## config.mk

```make
export PLATFORM = ihp-sg13g2
export DESIGN_NAME = mem_access_stage
export DESIGN_NICKNAME = d
export VERILOG_FILES = /design/src/rtl/mem_access_stage.sv
export SDC_FILE = /design/constraint.sdc
export NUM_CORES = 2
export LEC_CHECK = 0
export BUFFER_PORTS_ARGS = -buffer_cell sg13g2_buf_2
export CAP_MARGIN = 20
export CORE_MARGIN = 24
export CORE_UTILIZATION = 45
export DETAILED_ROUTE_END_ITERATION = 7
export HOLD_SLACK_MARGIN = 0.1
export PLACE_DENSITY = 0.73
export SYNTH_ARGS = -nofsm -noshare
export SYNTH_HDL_FRONTEND = slang
export SYNTH_SLANG_ARGS = --single-unit
```

## constraint.sdc

```tcl
create_clock -name clk -period 2.7 [get_ports clk]
set_input_delay 0.675 -clock clk [delete_from_list [all_inputs] [get_ports clk]]
set_output_delay 0.675 -clock clk [all_outputs]
set_load 0.03 [all_outputs]
```

## src/rtl/mem_access_stage.sv

```systemverilog
// Memory-access stage: 256x8 data memory, stack pointer, load/store/push/pop and
// a two-cycle interrupt-entry save sequence. Optional macro STACK_GUARD_EN adds stack bounds guarding.
module mem_access_stage #(
  parameter logic [7:0] SP_INIT = 8'hFF,
  parameter int         FLAG_W  = 4
) (
  input  logic              clk,
  input  logic              reset,
  input  logic              mem_wr_M,
  input  logic              mem_rd_M,
  input  logic              push_M,
  input  logic              pop_M,
  input  logic [7:0]        addr_M,
  input  logic [7:0]        wdata_M,
  input  logic              intr,
  input  logic [7:0]        pc_ret,
  input  logic [FLAG_W-1:0] flags_in,
  output logic [7:0]        read_data_M,
  output logic [7:0]        sp,
  output logic              stall,
  output logic              intr_ack,
  output logic              stack_err
);

  typedef enum logic [1:0] {
    IDLE     = 2'b00,
    SAVE_PC  = 2'b01,
    SAVE_FLG = 2'b10
  } state_t;

  state_t      state_r;
  state_t      state_next_s;
  logic [7:0]  mem_r [0:255];
  logic [7:0]  sp_r;
  logic [7:0]  sp_next_s;
  logic [7:0]  sp_inc_s;
  logic [7:0]  sp_dec_s;
  logic        we_s;
  logic [7:0]  waddr_s;
  logic [7:0]  wdata_s;
  logic        push_ok_s;
  logic        pop_ok_s;
  logic        intr_ack_r;

  assign sp_inc_s = sp_r + 8'd1;
  assign sp_dec_s = sp_r - 8'd1;
  assign sp       = sp_r;
  assign stall    = (state_r != IDLE);
  assign intr_ack = intr_ack_r;

`ifdef STACK_GUARD_EN
  logic err_set_s;
  logic stack_err_r;

  assign push_ok_s = (sp_r != 8'h00);
  assign pop_ok_s  = (sp_r != SP_INIT);
  // Only an op that actually wins priority can trip the guard.
  assign err_set_s = (state_r == IDLE) ? (push_M ? ~push_ok_s : (pop_M & ~pop_ok_s))
                                       : ~push_ok_s;
  assign stack_err = stack_err_r;

  // Sticky stack error flag, cleared only by reset.
  always_ff @(posedge clk or negedge reset) begin
    if (!reset) begin
      stack_err_r <= 1'b0;
    end else if (err_set_s) begin
      stack_err_r <= 1'b1;
    end else begin
      stack_err_r <= stack_err_r;
    end
  end
`else
  assign push_ok_s = 1'b1;
  assign pop_ok_s  = 1'b1;
  assign stack_err = 1'b0;
`endif

  // Next state, stack pointer, memory write port and read mux.
  always_comb begin
    state_next_s = state_r;
    sp_next_s    = sp_r;
    we_s         = 1'b0;
    waddr_s      = sp_r;
    wdata_s      = wdata_M;
    read_data_M  = 8'h00;
    case (state_r)
      IDLE: begin
        if (mem_rd_M) begin
          read_data_M = mem_r[addr_M];
        end else begin
          read_data_M = 8'h00;
        end
        if (push_M) begin
          if (push_ok_s) begin
            we_s      = 1'b1;
            sp_next_s = sp_dec_s;
          end else begin
            we_s = 1'b0;
          end
        end else if (pop_M) begin
          // Pop owns the read port, even when a load is also asserted.
          if (pop_ok_s) begin
            read_data_M = mem_r[sp_inc_s];
            sp_next_s   = sp_inc_s;
          end else begin
            read_data_M = 8'h00;
          end
        end else if (mem_wr_M) begin
          we_s    = 1'b1;
          waddr_s = addr_M;
        end else begin
          we_s = 1'b0;
        end
        if (intr) begin
          state_next_s = SAVE_PC;
        end else begin
          state_next_s = IDLE;
        end
      end
      SAVE_PC: begin
        wdata_s = pc_ret;
        if (push_ok_s) begin
          we_s      = 1'b1;
          sp_next_s = sp_dec_s;
        end else begin
          we_s = 1'b0;
        end
        state_next_s = SAVE_FLG;
      end
      SAVE_FLG: begin
        wdata_s = 8'(flags_in);
        if (push_ok_s) begin
          we_s      = 1'b1;
          sp_next_s = sp_dec_s;
        end else begin
          we_s = 1'b0;
        end
        state_next_s = IDLE;
      end
      default: begin
        state_next_s = IDLE;
      end
    endcase
  end

  // State, stack pointer and acknowledge registers.
  always_ff @(posedge clk or negedge reset) begin
    if (!reset) begin
      state_r    <= IDLE;
      sp_r       <= SP_INIT;
      intr_ack_r <= 1'b0;
    end else begin
      state_r    <= state_next_s;
      sp_r       <= sp_next_s;
      intr_ack_r <= (state_next_s == SAVE_FLG);
    end
  end

  // Data memory write port; contents survive reset.
  always_ff @(posedge clk) begin
    if (we_s) begin
      mem_r[waddr_s] <= wdata_s;
    end else begin
      mem_r[waddr_s] <= mem_r[waddr_s];
    end
  end

endmodule

```

# Word-level counts from Yosys, hierarchy flattened

Memory sizes are Yosys's and may differ from the RTL's.
Cells that the tools add are included.

Output and inout bits: 19
Memories kept: 1
Memory bits (writable): 2048
Flip-flop bits (word level): 11
Logic and storage cells: 40

Memory list:

| name  | depth | width | rd ports | clocked after memory_dff | write ports | line | RTL |
|---|---|---|---|---|---|---|---|
| mem_r | 256   | 8     | 2        | 0                        | 1           | 33   | `logic [7:0] mem_r [0:255];` |

Mux-type cells: 22
Equality and inequality tests: 5
Reduce and logical (&&, ||, !) cells: 6
$add $sub $neg: 2
Bitwise logic cells: 1

Operators with widths:

| operator              | count |
|---|---|
| $mux W8               | 11 |
| $pmux W8 S2           | 2 |
| $add A8 B1 Y8 const B | 1 |
| $sub A8 B1 Y8 const B | 1 |
| $mux W1               | 7 |
| $eq A2 B2 Y1 const B  | 2 |
| $pmux W2 S2           | 1 |
| $reduce_and A2 Y1     | 2 |
| $reduce_bool A2 Y1    | 2 |
| $ne A3 B3 Y1 const B  | 1 |
| $eq A2 B1 Y1 const B  | 1 |
| $logic_not A2 Y1      | 1 |
| $pmux W1 S2           | 1 |
| $reduce_or A2 Y1      | 1 |
| $ne A0 B0 Y1          | 1 |
| $or A1 B1 Y1          | 1 |

# Logic depth before layout (Yosys ltp)

Depth after elaboration: 7
Mapped depth: 16

# Worst setup path after synthesis

OpenSTA, ideal clock, no wires.

Path type: input to output
From: input addr_M[0]
To: output read_data_M[7]
Path buffers: 4
Stages: 10
Required time: 2.025 ns
Arrival: 2.182 ns
Path slack: -0.157 ns
Cell sequence: buf_8 > buf_8 > buf_4 > buf_4 > mux4_1 > mux4_1 > mux4_1 > a22oi_1 > a21o_1 > nand3_1

Longest elaborated chain between the ends: 5

RTL lines:

| element            | line | RTL |
|---|---|---|
| start: declaration | 13   | `input logic [7:0] addr_M,` |
| $mem_v2 Z256 W8 *  | --   |  |
| $mux W8 *          | 88   | `if (mem_rd_M) begin` |
| $mux W8            | 100  | `end else if (pop_M) begin` |
| $mux W8 *          | 93   | `if (push_M) begin` |
| $mux W8 *          | 86   | `case (state_r)` |
| end: declaration   | 18   | `output logic [7:0] read_data_M,` |

Every way passes the cells marked *; elsewhere a longest branch is shown, timed or not.

# Worst setup path in the final report

From: input addr_M[1]
To: output read_data_M[2]

Same word-level chain as after synthesis.

==> summary.md <==
| Metric | Value |
|---|---|
| Setup crit start kind | primary input |
| Total of warnings raised by yosys | 1 |
| Total of flip-flops plus latches after synthesis | between 2000 and 2500 |
| Via count of the first global-routing pass | 91800 |
| Syn Area/Cell | between 20 and 25 µm² |
| Achievable frequency | 250 MHz |
| Power Density | 517 nW/µm² |
| Number of remaining DRC errors | 0 |
| Metal2 track utilization from global routing | 0.294 |
| Total gr overflow | 0 |
| Unrepaired setup endpoints after global routing | true |
| Number of unique standard cell types used by synthesis | 40 |
| CTS Hold Bufs | 0 |
| Slowest cell on the critical path | nand4_1 |
| Buffers and inverters on the worst path | 10 |
| Failing checks | fanout limit, setup timing |
| # rows | approximately 180 |
| Final estimated routing congestion in global placement | roughly 0.56 |
| Final Setup Violations | 8 |
| Most common cell after layout, fill and taps aside | nand2_1 |
| Global-route wire length before repair | between 800 and 900 mm |
| ANT nets after route | 0 |
| Total Die Area | around 540000 µm² |
| Post-synthesis sequential area ratio | 0.471 |
| Measured slew at the worst slew-check pin | between 0.7 and 0.8 ns |
| Post-Synthesis Cell Area | roughly 210000 µm² |
| Maximum fanout encountered on the critical timing path | 8 |
| Estimated wirelength of the detail-placed design | roughly 450 mm |
| Per-cell routed wire length | just over 40 µm |
| Cell at the root of the clock tree | buf_16 |
| Share of final-layout standard cells stronger than drive strength 1 | 0.145 |
| Buffers from clock root to sink, at most | 4 |
| Number of well taps | 0 |
| Metal3 Track Usage GR | 0.215 |
| Vias per Instance | around 7 |
| I/O Pins | 54 |
| Number of iterations in the first detailed-routing pass | 5 |
| VDD IR-drop max | about 47000 µV |
| Buffers on Ports | 52 |
| Setup CP Type | in2out |
| Post-placement cell area | roughly 240000 µm² |
| Busiest layer in global routing | Metal2 |
| DIE HEIGHT | 737 µm |
| Min-Delay Path Class | reg2reg |
| Crit-path cells | buf_2 -> buf_8 -> buf_8 -> buf_8 -> buf_8 -> buf_4 -> buf_8 -> mux4_1 -> mux2_1 -> nand2_1 -> o21ai_1 -> buf_4 -> a221oi_1 -> a22oi_1 -> nand2_1 -> nand4_1 -> buf_4 -> buf_8 |
| Required time of the critical path | roughly 2 ns |
| Final hold violations | 0 |
| Final critical delay including setup and external delays | roughly 4 ns |
| Initial cell density of the core | 0.454 |
| Count of vias placed by the detailed router | 95100 |
| Clock tree sinks | between 2000 and 2500 |
| Pin count of the biggest net entering global routing | 17 |
| Pins over their fanout limit | 1 |
| Core Footprint | 472000 µm² |
| Final clock period utilization by the worst path | 1.48 |
| Maximum cell stage delay along the critical path | around 0.5 ns |
| Overall global routing resource usage | 0.130 |
| Horiz. Die Dim | 737 µm |
| CTS buffer count | between 300 and 400 |
| Number of instances in the synthesized netlist | slightly above 10000 |
| Commonest cells after routing, fill and taps aside | 2247 x nand2_1, 2209 x o21ai_1, 2055 x dfrbpq_1 |
| Category of cells accounting for the largest share of critical-path delay | buffers and inverters |
| Overall routed net length | approximately 570 mm |
| Clk Latency, worst-skew pair | about 0.48 ns |
| Starting DRT DRC Count | 8308 |
| CP endpoint kind | output port |
| Setup skew after layout | about 0.017 ns |
| Setup_tns | -8.48 ns |
| Post-CTS clock slew at the launch and capture registers of the worst setup and hold paths | ~0.020 ns |
| Global-route track usage on Metal4 | 0.0146 |
| Number of max-cap violations | 0 |
| Final hold slack | between 0.2 and 0.3 ns |
| H-Tree Level Count | 6 |
| Critical Path Most Common Cell | buf_8 |
| Result of the run | complete, but fails checks |
| Antenna violations before repair | 14 |
| Post-layout nets | 13900 |
| Synthesis-to-layout area growth | 19.8% |
| Data arrival time of the worst path | between 3 and 4 ns |
| Clock tree from TritonCTS | done |
| Total count of max-transition violations in the final report | 0 |
| Min setup slack post-route | -1.31 ns |
| Placement Setup Slack | -1.65 ns |
| Leakage power | 15400 nW |
| Fin area | about 260000 µm² |
| Max transition margin | 0.716 |
## worst register-to-register path, stage by stage, from the launching register on
cell and delay, ns:
dfrbpq_1 0.20, buf_1 0.33, buf_1 0.24, mux2_1 0.19
o21ai_1 0.55, buf_8 0.26, buf_2 0.14, buf_8 0.09
buf_1 0.20, o21ai_1 0.14
## per-layer routing
metal   vias to the layer above  wire length, µm
Metal5                        -             5270
Metal2                    45100           259000
Metal1                    44800                -
Metal4                      218            49400
Metal3                     4969           259000
## sequential cells by signal, summed over array words and instances, names as in the netlist
signal    count
intr_ack      1
mem_r      2048
sp            8
state_r       1
## final timing paths
check	startpoint	end	slack (ns)	cells after the start
setup / recovery	addr_M[1]	read_data_M[2]	-1.31	18
hold / removal	mem_r[32][3]	mem_r[32][3]	0.29	2
setup reg to reg	state_r[0]	mem_r[241][0]	0.23	9
hold reg to reg	mem_r[32][3]	mem_r[32][3]	0.29	2
max in group asynchronous	reset	sp[7]	1.94	2
min in group asynchronous	reset	intr_ack	0.41	1
## per-stage QoR
| step | util | power [mW] | instances |
|---|---|---|---|
| 2_1_floorplan | - | 86.0 | 12300 |
| 3_3_place_gp | 0.506 | 100 | 13500 |
| 3_5_place_dp | 0.506 | 101 | 13500 |
| 4_1_cts | 0.542 | 131 | 13900 |
| 5_1_grt | 0.543 | 136 | 13900 |
| 6_report | 0.543 | 132 | 13900 |
## synthesized netlist by cell type
master | count | area share
mux2_1 | 165 | 0.014
buf_4 | 393 | 0.027
nor4_1 | 15 | 0.00076
or4_1 | 2 | 0.00014
nor2b_2 | 2 | 0.00012
nand3_1 | 145 | 0.0061
nor3_2 | 1 | 0.000076
inv_1 | 29 | 0.00074
and3_1 | 4 | 0.00024
o21ai_1 | 2209 | 0.094
mux4_1 | 1088 | 0.19
nand4_1 | 40 | 0.0020
and3_2 | 1 | 0.000059
xnor2_1 | 17 | 0.0012
nand2b_2 | 1 | 0.000068
nor2_2 | 11 | 0.00056
nor3_1 | 22 | 0.00093
inv_2 | 5 | 0.00017
buf_8 | 487 | 0.054
nor2_1 | 104 | 0.0035
a21o_1 | 17 | 0.0010
and4_1 | 2 | 0.00014
nand2b_1 | 61 | 0.0026
or2_1 | 273 | 0.012
buf_2 | 118 | 0.0050
tiehi | 1 | 0.000034
and2_1 | 45 | 0.0019
nand2_2 | 40 | 0.0020
or3_1 | 4 | 0.00024
nand2_1 | 2260 | 0.077
tielo | 1 | 0.000034
nand3b_1 | 3 | 0.00018
nor2b_1 | 22 | 0.00093
nor4_2 | 2 | 0.00020
a22oi_1 | 96 | 0.0049
a221oi_1 | 70 | 0.0048
buf_1 | 263 | 0.0089
a21oi_1 | 137 | 0.0058
buf_16 | 15 | 0.0032
dfrbpq_1 | 2058 | 0.47
## area by class of cell
type	count	area, µm²
Antenna cell	2	10.9
Clock buffer	346	15700
Fill cell	23900	215000
Inverter	34	198
Multi-Input combinational cell	6859	92300
Sequential cell	2058	101000
Tie cell	2049	14900
Timing Repair Buffer	2525	32400
## timing repair
action / CTS / global route
setup buffers: 38 / 27
endpoints found under the setup margin: 8 / 8
resized for setup: 159 / 81
gates cloned: 0 / 0
pin swaps: 77 / 55
## cells by family (layout without fill, tap and decap cells)
group                     count (synthesis)  count (layout)  share of synthesized area
AOI/OAI and AO/OA                      2529            2529                      0.110
xor gates and xnor gates                 17              17                    0.00115
buffers and inverters                  1310            2905                     0.0984
DFF                                    2058            2058                      0.471
muxes                                  1253            1253                      0.208
other                                     2            2051                  0.0000679
and+or+nand+nor                        3060            3060                      0.111
## power breakdown
group          internal (mW)  switching, mW
clock                   18.7           9.85
combinational           23.2           20.1
sequential              55.0           5.66
total                   96.9           35.6
Power figures use the tool's default switching activity.
